### config.mk
export PLATFORM = ihp-sg13g2
export DESIGN_NAME = oam_dma_ctrl
export DESIGN_NICKNAME = d
export VERILOG_FILES = /design/src/rtl/nes_bus_pkg.sv /design/src/rtl/oam_dma_ctrl.sv
export SDC_FILE = /design/constraint.sdc
export NUM_CORES = 1
export LEC_CHECK = 0
export ABC_AREA = 1
export BUFFER_PORTS_ARGS = -buffer_cell sg13g2_buf_2
export CAP_MARGIN = 20
export CORE_MARGIN = 17
export CORE_UTILIZATION = 45
export CTS_CLUSTER_DIAMETER = 150
export CTS_CLUSTER_SIZE = 8
export DETAILED_ROUTE_END_ITERATION = 12
export GPL_TIMING_DRIVEN = 0
export PLACE_DENSITY = 0.83
export SYNTH_ARGS = -nofsm -noshare
export SYNTH_HDL_FRONTEND = slang
export SYNTH_SLANG_ARGS = --single-unit
### constraint.sdc
create_clock -name clk_ph1 -period 1.3 [get_ports clk_ph1]
set_input_delay 0.26 -clock clk_ph1 [delete_from_list [all_inputs] [get_ports clk_ph1]]
set_output_delay 0.26 -clock clk_ph1 [all_outputs]
set_load 0.02 [all_outputs]
### src/rtl/nes_bus_pkg.sv
// Shared NES system-bus constants and the OAM DMA state encoding.
package nes_bus_pkg;

  localparam logic [15:0] DMA_REG_ADDR_DEF  = 16'h4014;
  localparam logic [15:0] OAM_DATA_ADDR_DEF = 16'h2004;

  typedef enum logic [2:0] {
    ST_IDLE,
    ST_HALT,
    ST_ALIGN,
    ST_READ,
    ST_WRITE
  } dma_state_t;

endpackage

### src/rtl/oam_dma_ctrl.sv
// OAM DMA controller: a CPU write to the DMA register copies one 256-byte page
// to the OAM data port, stalling the CPU and taking over the system bus.
module oam_dma_ctrl #(
  parameter logic [15:0] DMA_REG_ADDR  = nes_bus_pkg::DMA_REG_ADDR_DEF,
  parameter logic [15:0] OAM_DATA_ADDR = nes_bus_pkg::OAM_DATA_ADDR_DEF
) (
  input  logic        clk_ph1,
  input  logic        rst,
  input  logic [15:0] cpu_addr,
  input  logic        cpu_wr,
  input  logic [7:0]  cpu_dout,
  input  logic [7:0]  bus_din,
  output logic        cpu_rdy,
  output logic [15:0] bus_addr,
  output logic        bus_wr,
  output logic [7:0]  bus_dout,
  output logic        dma_busy
);

  import nes_bus_pkg::*;

  dma_state_t  state;
  logic        parity;
  logic [7:0]  page;
  logic [7:0]  idx;
  logic [7:0]  data_buf;

  always_ff @(posedge clk_ph1) begin
    if (!rst) begin
      state    <= ST_IDLE;
      parity   <= 1'b0;
      idx      <= '0;
      page     <= '0;
      data_buf <= '0;
    end else begin
      parity <= ~parity;
      case (state)
        ST_IDLE: begin
          if (cpu_wr && (cpu_addr == DMA_REG_ADDR)) begin
            page  <= cpu_dout;
            state <= ST_HALT;
          end
        end
        // An odd cycle at the end of HALT costs one extra alignment cycle.
        ST_HALT:  state <= parity ? ST_ALIGN : ST_READ;
        ST_ALIGN: state <= ST_READ;
        ST_READ: begin
          data_buf <= bus_din;
          state    <= ST_WRITE;
        end
        ST_WRITE: begin
          idx   <= idx + 8'd1;
          state <= (idx == 8'hFF) ? ST_IDLE : ST_READ;
        end
        default: state <= ST_IDLE;
      endcase
    end
  end

  // The CPU owns the bus until the first READ; idx never carries into page.
  always_comb begin
    bus_addr = cpu_addr;
    bus_wr   = cpu_wr;
    bus_dout = cpu_dout;
    case (state)
      ST_READ: begin
        bus_addr = {page, idx};
        bus_wr   = 1'b0;
        bus_dout = data_buf;
      end
      ST_WRITE: begin
        bus_addr = OAM_DATA_ADDR;
        bus_wr   = 1'b1;
        bus_dout = data_buf;
      end
      default: ;
    endcase
  end

  assign cpu_rdy  = (state == ST_IDLE);
  assign dma_busy = (state != ST_IDLE);

endmodule

-- After elaboration in Yosys (flattened, before gate mapping)
Index checks and enable logic that the tools add are counted.
- register bits: 28
- bits of input ports: 35
- output and inout bits: 27
- word-level logic and storage cells: 26
- add/sub/neg operators: 1
- equal/unequal tests: 7
- muxes and demuxes: 7
- bitwise logic cells: 1
- reduce and logical (&&, ||, !) cells: 5
- operators by type and width (kind ; number):
    16-bit one-hot mux with 2 select lines ; 1
    16-bit by 15-bit == test with 1-bit output (second input constant) ; 1
    3-bit one-hot mux with 5 select lines ; 1
    8-bit by 1-bit adder with 8-bit output (second input constant) ; 1
    8-bit == test (second input constant) ; 1
    8-bit two-way mux ; 1
    3-bit by 2-bit == test with 1-bit output (second input constant) ; 2
    3-bit by 1-bit == test with 1-bit output (second input constant) ; 1
    3-bit == test (second input constant) ; 1
    3-bit logical NOT ; 1
    3-bit two-way mux ; 1
    3-bit nonzero test ; 1
    2-bit two-way mux ; 1
    2-bit by 1-bit inequality test with 1-bit output (second input constant) ; 1
    1-bit one-hot mux with 2 select lines ; 1
    2-bit AND reduction ; 1
    2-bit OR reduction ; 1
    1-bit logical AND ; 1
    1-bit two-way mux ; 1
    1-bit inverter ; 1

-- Depth between registers and ports, before layout
Gate-level depths: netlist of the first run.
- depth in word-level cells: 4
- gate-level depth with buffers: 8
- mapped depth without buffers: 8

-- Worst setup path before layout of the first run
No wires, ideal clock.
- path kind: register to output
- start: reg state[1]
- end: out bus_dout[0]
- arrival: 0.871 ns
- required time: 1.040 ns
- setup slack: 0.169 ns
- cell stages (with the launch flop): 9
- buffers on the path: 2
- path through: dfrbpq_1 inv_1 nand3_1 buf_4 inv_1 nor2_2 buf_8 nor2_1 a21oi_1
- word-level cells in the longest chain between the ends: 3
- elaborated cells between the ends (all ways): 4
- those cells by class: eq/ne: 2; mux: 1; reduce/logical: 1
- ends and longest elaborated chain (element ; RTL line ; text):
    from (decl) ; oam_dma_ctrl.sv:22 ; dma_state_t state;
    from (signal assigned) ; oam_dma_ctrl.sv:45 ; ST_HALT: state <= parity ? ST_ALIGN : ST_READ;
    from (signal assigned) ; oam_dma_ctrl.sv:53 ; state <= (idx == 8'hFF) ? ST_IDLE : ST_READ;
    3-bit == test / 3-bit by 2-bit == test with 1-bit output (equally long branches) ; oam_dma_ctrl.sv:65 ; case (state)
    2-bit OR reduction (no source line) * ; -- ;
    8-bit two-way mux * ; oam_dma_ctrl.sv:65 ;
    to (decl) ; oam_dma_ctrl.sv:16 ; output logic [7:0] bus_dout,
Every way passes the cells marked *; elsewhere a longest branch is shown, timed or not.

-- Worst setup path in the final report of the first run
- start: reg state[1]
- end: out bus_addr[1]
- word-level cells in the longest chain between the ends: 2
- elaborated cells between the ends (all ways): 3
- those cells by class: eq/ne: 2; mux: 1
- ends and longest elaborated chain (element ; RTL line ; text):
    3-bit == test / 3-bit by 2-bit == test with 1-bit output (equally long branches) ; oam_dma_ctrl.sv:65 ;
    16-bit one-hot mux with 2 select lines * ; oam_dma_ctrl.sv:65 ;
    to (decl) ; oam_dma_ctrl.sv:14 ; output logic [15:0] bus_addr,
Marks and branches as above.

==> flow_metrics.env, run 1 <==
export IMPL_critPathLaunch="state[1]"
export IMPL_ios=62
export IMPL_drive_gt1_share_pct=39.1
export IMPL_io_buffers=60
export IMPL_p_sw_share_pct=20.0
export IMPL_cts_tree="built"
export IMPL_final_area_sq_mm=0.00481
export IMPL_place_inst=337
export IMPL_p_sw_mw=0.366
export IMPL_routedWlPerCell_um=24.6
export IMPL_initial_core_util_pct=47.9
export IMPL_synth_comb_area_leader="simple AND/OR/NAND/NOR gates"
export IMPL_clock_path_buffers=2
export IMPL_fin_ws_ns=-0.145
export IMPL_yosys_top_cells_area="dfrbpq_1 43%, nand2_1 8.7%, o21ai_1 7.2%"
export IMPL_fp_row_count=21
export IMPL_syn_instance_count=237
export IMPL_synth_top_area_cell="dfrbpq_1"
export IMPL_syn_area_sq_mm=0.00316
export IMPL_worstSetupEndpointType="output pin"
export IMPL_min_path_type="in2reg"
export IMPL_route_vias_total=1974
export IMPL_grt_start_max_net_pins=9
export IMPL_cts_root_buf="buf_4"
export IMPL_hold_viol=0
export IMPL_seq_area_frac_synth_pct=43.4
export IMPL_slew_viol_final=0
export IMPL_die_h_um=118
export IMPL_synth_compound_area_share_pct=14.3
export IMPL_whs_ns=0.214
export IMPL_synthMuxAreaShare_pct=0
export IMPL_drc_errors=0
export IMPL_routed_via_density=5.47
export IMPL_clock_latency_ns=0.20
export IMPL_slew_headroom_pct=88.3
export IMPL_grt_usage_pct=8.52
export IMPL_ys_flop_type="dfrbpq_1"
export IMPL_r2r_start="state[1]"
export IMPL_power_mw=1.83
export IMPL_peakVddDrop_uv=3810
export IMPL_crit_required_ns=1.04
export IMPL_gr_total_overflow=0
export IMPL_hp_start="bus_din[2]"
export IMPL_netlist_area_leader_share_pct=43.4
export IMPL_internal_power_mw=1.46
export IMPL_cts_sinks=28
export IMPL_utilization_pct=73.0
export IMPL_taps=0
export IMPL_fin_worst_skew_ns=0.00513
export IMPL_rr_worst_depth=9
export IMPL_dpl_hpwl_um=6280
export IMPL_yosys_area_share_simple_pct=29.8
export IMPL_powerDensity_mw_per_mm2=380
export IMPL_tightest_slew_ns=0.293
export IMPL_post_route_period_util_pct=111
export IMPL_pwr_share_clk_pct=18.1
export IMPL_antenna_found_initial=0
export IMPL_start_kind="flop"
export IMPL_drt_iter0_drc=137
export IMPL_grt_first_pass_wirelength_um=13000
export IMPL_antenna_cells=0
export IMPL_clkSlewWorstSetupHoldPaths_ns=0.05
export IMPL_die_area_sq_mm=0.0139
export IMPL_wirelength_um=8900
export IMPL_setup_viol=25
export IMPL_ys_ff_latch=28
export IMPL_leakage_nw=152
export IMPL_rsz0062_at_grt="true"
export IMPL_max_freq_mhz=692
export IMPL_synth_xor_xnor_area_share_pct=0
export IMPL_core_sq_mm=0.00659
export IMPL_nNetsFinal=398
export IMPL_place_congestion=0.534
export IMPL_synth_commonest_cells="39 x inv_1, 38 x nand2_1, 28 x dfrbpq_1, 25 x o21ai_1, 24 x nor2_1"
export IMPL_regToRegEndpoint="idx[6]"
export IMPL_worstPathMaxFanout=8
export IMPL_cp_endpoint="bus_addr[1]"
export IMPL_failed_checks="negative setup slack"
export IMPL_drv_fanout=0
export IMPL_status="complete, but fails checks"
export IMPL_synth_avg_cell_area_sq_um=13.3
export IMPL_syn2layout_area_growth_pct=52.3
export IMPL_maxCapViolCount=0
export IMPL_htree_levels=2
export IMPL_drtAntennaViolNets=0
export IMPL_cts_buffers=5
export IMPL_ys_types=24
export IMPL_crit_type="reg2out"
export IMPL_grt_pass1_vias=2019
export IMPL_yosysMostFrequentCell="inv_1"
export IMPL_drt_pass1_iterations=4
export IMPL_fin_cells=361
export IMPL_fp_dieW_um=118
export IMPL_r2r_setup_slack_ns=0.08
export IMPL_period_minus_slack_ns=1.44
export IMPL_combPwrFrac_pct=17.1
export IMPL_power_frac_seq_pct=64.7
export IMPL_yosysWarnings=1
export IMPL_placed_cell_area_sq_mm=0.00399
export IMPL_cp_arrival_ns=1.18
==> per-layer routing <==
layer   share of wire (%)  vias up  GRT usage [%]  wire length, um
Metal5               0.36        -              0               32
Metal4                 10        2          0.171              891
Metal3                 40      101           12.7             3540
Metal2                 50      871           22.4             4430
Metal1                  -     1000              -                -
==> kinds of logic (layout without fill, tap and decap cells) <==
| kind of cell | Yosys count | count (layout) |
|---|---|---|
| buf+inv | 52 | 149 |
| flops | 28 | 28 |
| other cells | 1 | 28 |
| compound gates | 49 | 49 |
| simple gates | 107 | 107 |
==> worst min path at each step <==
stage               cells past startpoint     endpoint  slack [ns]
floorplan                               1       parity        0.23
global placement                        1       parity        0.24
detailed placement                      1       parity        0.26
CTS                                     3  data_buf[0]        0.21
global route                            3  data_buf[2]        0.20
finish                                  3  data_buf[2]        0.21
==> power by group through the flow <==
stage	Combinational (mW)	Clock (mW)	Sequential, mW
6_report	0.313	0.332	1.18
5_1_grt	0.339	0.364	1.18
4_1_cts	0.287	0.332	1.18
3_5_place_dp	0.243	0	1.20
3_3_place_gp	0.230	0	1.20
2_1_floorplan	0.128	0	1.20
==> registers in the layout (all words and copies together), names as in the netlist <==
register / count
parity: 1
page: 8
state: 3
data_buf: 8
idx: 8
==> area by class of cell <==
cell class / instances / area [sq um]
fillers: 300 / 1780
multi-input cells: 156 / 1530
flip-flops and latches: 28 / 1380
repair buffers: 93 / 1180
inverters: 40 / 252
tie cells: 28 / 203
plain buffers: 11 / 200
clock buffers: 5 / 72.6
==> through the flow <==
stage | setup TNS, ns | setup WS, ns
4_1_cts | -2.62 | -0.126
6_report | -3.34 | -0.145
3_3_place_gp | -0.00319 | -0.00319
2_1_floorplan | 0 | 0.169
5_1_grt | -5.40 | -0.241
3_5_place_dp | -7.19 | -0.394
==> what timing repair did <==
action,in CTS,in global routing
gates resized for setup,74,18
setup buffers,15,6
endpoints found under the setup margin,25,28
pin swaps,7,8
hold buffers,0,0
==> critical path, cell delays in order, from the launching register on <==
cell,delay [ns]
dfrbpq_2,0.21
inv_4,0.03
nand3_1,0.08
buf_8,0.10
inv_8,0.02
nor2_2,0.14
buf_8,0.13
buf_16,0.08
nand2_2,0.04
o21ai_1,0.04
buf_2,0.12
==> cell usage in the layout, fill, tap and decap left out <==
| cell | netlist | layout |
|---|---|---|
| nand2b_1 | 1 | 1 |
| buf_1 | 3 | 25 |
| nor2b_1 | 2 | 2 |
| buf_2 | 3 | 53 |
| and2_1 | 1 | 1 |
| nor2_2 | 5 | 13 |
| a21oi_1 | 22 | 13 |
| dfrbpq_1 | 28 | 25 |
| nor2_1 | 24 | 16 |
| buf_16 | 0 | 6 |
| buf_4 | 3 | 8 |
| nor3_2 | 3 | 3 |
| dfrbpq_2 | 0 | 3 |
| nand4_1 | 9 | 9 |
| nor4_1 | 1 | 1 |
| tiehi | 1 | 28 |
| inv_1 | 39 | 35 |
| nand3_1 | 5 | 5 |
| inv_4 | 1 | 4 |
| nand2b_2 | 1 | 1 |
| a21oi_2 | 0 | 9 |
| nor2b_2 | 8 | 8 |
| nand2_1 | 38 | 23 |
| o21ai_1 | 25 | 25 |
| nor3_1 | 9 | 9 |
| buf_8 | 3 | 17 |
| nand2_2 | 0 | 15 |
| a21o_1 | 2 | 2 |
| inv_8 | 0 | 1 |
(Power assumes the default switching activity.)
==> inputs of run 2 (changes only) <==
--- a/config.mk
+++ b/config.mk
@@ -12,2 +12,3 @@
 export CORE_UTILIZATION = 45
+export CTS_BUF_LIST = sg13g2_buf_2
 export CTS_CLUSTER_DIAMETER = 150
==> constraint.sdc (replaced) <==
create_clock -name clk_ph1 -period 1.3 [get_ports clk_ph1]
set_input_delay 0.195 -clock clk_ph1 [delete_from_list [all_inputs] [get_ports clk_ph1]]
set_output_delay 0.195 -clock clk_ph1 [all_outputs]
set_load 0.02 [all_outputs]
==> flow_metrics.env, run 2 (synthesized netlist as in run 1, its figures left out) <==
export IMPL_worstPathMaxFanout=8
export IMPL_routedWlPerCell_um=23.7
export IMPL_initial_core_util_pct=47.9
export IMPL_min_path_type="in2reg"
export IMPL_crit_type="reg2out"
export IMPL_dpl_hpwl_um=6280
export IMPL_io_buffers=60
export IMPL_route_vias_total=1942
export IMPL_fp_row_count=21
export IMPL_clock_path_buffers=2
export IMPL_status="complete, but fails checks"
export IMPL_die_h_um=118
export IMPL_grt_pass1_vias=2039
export IMPL_ios=62
export IMPL_post_route_period_util_pct=108
export IMPL_setup_viol=25
export IMPL_drt_iter0_drc=166
export IMPL_grt_start_max_net_pins=9
export IMPL_dp_slack_ns=-0.329
export IMPL_cts_sinks=28
export IMPL_drc_errors=0
export IMPL_place_congestion=0.534
export IMPL_taps=0
export IMPL_core_sq_mm=0.00659
export IMPL_fin_worst_skew_ns=0.00663
export IMPL_start_kind="flop"
export IMPL_leakage_nw=155
export IMPL_cts_root_buf="buf_2"
export IMPL_rsz0062_at_grt="true"
export IMPL_cp_arrival_ns=1.20
export IMPL_grt_first_pass_wirelength_um=13100
export IMPL_grt_usage_pct=8.47
export IMPL_powerDensity_mw_per_mm2=367
export IMPL_syn2layout_area_growth_pct=50.1
export IMPL_die_area_sq_mm=0.0139
export IMPL_final_cell_mix="58 x buf_2, 35 x inv_1, 28 x tiehi"
export IMPL_peakVddDrop_uv=7220
export IMPL_cts_buffers=5
export IMPL_slew_headroom_pct=92.1
export IMPL_nNetsFinal=396
export IMPL_period_minus_slack_ns=1.40
export IMPL_clkSlewWorstSetupHoldPaths_ns=0.09
export IMPL_htree_levels=2
export IMPL_slew_viol_final=0
export IMPL_failed_checks="negative setup slack"
export IMPL_tightest_slew_ns=0.199
export IMPL_hold_viol=0
export IMPL_final_common_cell="buf_2"
export IMPL_drv_fanout=0
export IMPL_antenna_found_initial=0
export IMPL_whs_ns=0.126
export IMPL_drt_pass1_iterations=4
export IMPL_placed_cell_area_sq_mm=0.00399
export IMPL_power_mw=1.74
export IMPL_drtAntennaViolNets=0
export IMPL_final_area_sq_mm=0.00474
export IMPL_maxCapViolCount=0
export IMPL_worstSetupEndpointType="output pin"
export IMPL_drive_gt1_share_pct=39.0
export IMPL_crit_required_ns=1.11
export IMPL_gr_total_overflow=0
export IMPL_clock_latency_ns=0.22
export IMPL_max_freq_mhz=715
export IMPL_reg_largest_list="data_buf (8), idx (8), page (8)"
export IMPL_antenna_cells=0
export IMPL_routed_via_density=5.41
export IMPL_fp_dieW_um=118
export IMPL_fin_ws_ns=-0.0985
export IMPL_cts_tree="built"
export IMPL_wirelength_um=8490
run 2: changes by cell type in the layout (fill, tap and decap cells not counted), sizes merged:
cell  before  now
buf      109  107
run 2: through the flow:
stage | TNS (ns) | instances | util, %
after CTS | -1.75 | 356 | 70.1
after detailed placement | -5.63 | 337 | 60.6
after global routing | -4.35 | 359 | 72.0
after global placement | 0 | 324 | 59.2
final | -2.01 | 359 | 72.0
after floorplan | 0 | 264 | -
run 2: routing by layer:
metal | GRT usage [%] | wire length, um
Metal5 | 0 | 0
Metal3 | 12.8 | 3520
Metal2 | 22.2 | 4500
Metal4 | 0.171 | 475
run 2: critical path, stage by stage (launching register included):
cell	delay, ns
dfrbpq_2	0.22
inv_4	0.03
nand3_1	0.16
buf_8	0.13
inv_8	0.02
nor2_2	0.05
buf_8	0.09
buf_16	0.08
nor2_2	0.06
a21oi_2	0.04
buf_8	0.09
run 2: final timing paths:
| path | end | depth (start not counted) | slack (ns) | start |
|---|---|---|---|---|
| setup / recovery | bus_dout[2] | 10 | -0.1 | state[0] |
| hold / removal | data_buf[2] | 3 | 0.13 | bus_din[2] |
| setup reg to reg | idx[6] | 9 | 0.07 | state[0] |
| hold reg to reg | parity | 1 | 0.28 | parity |
run 2: final cells by class:
class / count / area (sq um)
sequential: 28 / 1380
clock buffer: 5 / 45.4
fill: 303 / 1850
buffer: 11 / 200
tie: 28 / 203
timing repair buffer: 91 / 1140
multi-input combinational: 156 / 1520
inverter: 40 / 252
run 2: repair_timing:
action,in CTS,in global routing
pin swaps,7,6
cloned,0,0
endpoints found under the setup margin,25,26
hold buffers,0,0
setup buffers,15,4
gates resized for setup,74,16
run 2: power breakdown:
group	total (mW)	switching [mW]	internal, mW
logic	0.307	0.167	0.140
registers	1.17	0.00695	1.17
clock network	0.260	0.182	0.0780
==> inputs of run 3 (changes only) <==
- clock period: 1.3 -> 1.6 ns (I/O delays scaled with it)
==> flow_metrics.env, run 3 (synthesized netlist as in run 1, its figures left out) <==
export IMPL_cts_buffers=5
export IMPL_dpl_hpwl_um=6280
export IMPL_tightest_slew_ns=0.204
export IMPL_power_mw=1.37
export IMPL_final_common_cell="buf_2"
export IMPL_fin_worst_skew_ns=0.00631
export IMPL_powerDensity_mw_per_mm2=326
export IMPL_routed_via_density=5.27
export IMPL_drt_iter0_drc=137
export IMPL_hold_viol=0
export IMPL_peakVddDrop_uv=2940
export IMPL_metal4_usage_pct=0
export IMPL_die_area_sq_mm=0.0139
export IMPL_syn2layout_area_growth_pct=33.1
export IMPL_min_path_type="in2reg"
export IMPL_drtAntennaViolNets=0
export IMPL_fp_dieW_um=118
export IMPL_maxCapViolCount=0
export IMPL_setup_viol=0
export IMPL_nNetsFinal=388
export IMPL_fin_cells=351
export IMPL_routedWlPerCell_um=21.9
export IMPL_slew_viol_final=0
export IMPL_n_fill_cell=371
export IMPL_taps=0
export IMPL_final_cell_mix="71 x buf_2, 37 x nand2_1, 35 x inv_1"
export IMPL_clkSlewWorstSetupHoldPaths_ns=0.08
export IMPL_htree_levels=2
export IMPL_drc_errors=0
export IMPL_core_sq_mm=0.00659
export IMPL_start_kind="flop"
export IMPL_slew_headroom_pct=91.9
export IMPL_period_minus_slack_ns=1.50
export IMPL_crit_type="reg2out"
export IMPL_grt_usage_pct=7.76
export IMPL_drive_gt1_share_pct=31.1
export IMPL_place_inst=337
export IMPL_grt_busiest_layer="Metal2"
export IMPL_worstSetupEndpointType="output pin"
export IMPL_antenna_found_initial=0
export IMPL_cp_arrival_ns=1.26
export IMPL_wirelength_um=7690
export IMPL_place_congestion=0.534
export IMPL_metal2_usage_pct=19.8
export IMPL_utilization_pct=63.8
export IMPL_io_buffers=60
export IMPL_cts_root_buf="buf_2"
export IMPL_r2r_setup_slack_ns=0.40
export IMPL_clock_path_buffers=2
export IMPL_status="finished, final reports clean"
export IMPL_ios=62
export IMPL_cts_sinks=28
export IMPL_max_freq_mhz=666
export IMPL_antenna_cells=0
export IMPL_cts_tree="built"
export IMPL_die_h_um=118
export IMPL_grt_first_pass_wirelength_um=11900
export IMPL_post_route_period_util_pct=93.8
export IMPL_drv_fanout=0
export IMPL_gr_total_overflow=0
export IMPL_crit_required_ns=1.36
export IMPL_initial_core_util_pct=47.9
export IMPL_fp_row_count=21
export IMPL_grt_start_max_net_pins=9
export IMPL_reg_largest_list="data_buf (8), idx (8), page (8)"
export IMPL_clock_latency_ns=0.21
export IMPL_grt_pass1_vias=1912
export IMPL_use_metal3_pct=12.2
export IMPL_drt_pass1_iterations=4
export IMPL_worstPathMaxFanout=4
export IMPL_leakage_nw=168
export IMPL_route_vias_total=1849
==> run 3: cell count changes in the layout (fill, tap and decap cells not counted), moves of 4 or more <==
cell,previous run,this run
buf_2,58,71
nand2_1,24,37
nand2_2,14,1
buf_8,18,7
a21oi_1,13,21
a21oi_2,9,1
nor2_1,16,23
nor2_2,13,6
buf_1,23,17
buf_16,5,0
inv_2,0,4
==> run 3: final cells by class <==
class / count / area [sq um] / share of cell area, %
buffer: 11 / 149 / 3.54
inverter: 40 / 230 / 5.48
sequential: 28 / 1380 / 32.7
multi-input combinational: 156 / 1410 / 33.4
clock buffer: 5 / 45.4 / 1.08
tie: 28 / 203 / 4.83
timing repair buffer: 83 / 797 / 18.9
==> run 3: per-layer routing <==
metal | wire length, um | vias up | share of wire (%)
Metal4 | 258 | 2 | 3.4
Metal5 | 30 | - | 0.39
Metal3 | 3340 | 57 | 43
Metal1 | - | 976 | -
Metal2 | 4070 | 814 | 53
==> run 3: repair_timing <==
item | 4_1_cts | 5_1_grt
hold buffers | 0 | 0
gates resized for setup | 16 | 12
pin swaps | 1 | 3
hold endpoints to repair | 0 | 0
setup endpoints to repair | 24 | 22
setup buffers | 2 | 8
==> run 3: final timing paths <==
| check | startpoint | to | depth (start not counted) |
|---|---|---|---|
| worst max-delay path | state[0] | bus_addr[0] | 10 |
| worst min-delay path | bus_din[0] | data_buf[0] | 3 |
| worst max register to register | state[0] | page[3] | 9 |
| worst min register to register | parity | parity | 1 |
==> run 3: report_power, final <==
| part | total [mW] | switching (mW) | internal [mW] |
|---|---|---|---|
| combinational | 0.208 | 0.125 | 0.0827 |
| clock | 0.210 | 0.147 | 0.0634 |
| sequential | 0.951 | 0.00403 | 0.947 |
==> run 3: worst max-delay path: stages, from the launching register on <==
cell and delay [ns]:
dfrbpq_1 0.21, inv_2 0.05, nand3_1 0.09, buf_8 0.10
inv_2 0.04, nor2_2 0.13, buf_8 0.12, buf_1 0.09
nand2_1 0.06, o21ai_1 0.05, buf_2 0.13
==> run 3: stage by stage <==
step | cell area (sq um) | setup TNS [ns] | hold slack, ns | setup WS [ns]
after floorplan | 3350 | 0 | 0.232 | 0.489
final | 4210 | 0 | 0.178 | 0.0994
after detailed placement | 3990 | -0.565 | 0.258 | -0.0738
after global routing | 4210 | -0.116 | 0.144 | -0.0212
after global placement | 3900 | 0 | 0.243 | 0.317
after CTS | 4110 | 0 | 0.169 | 0.00507
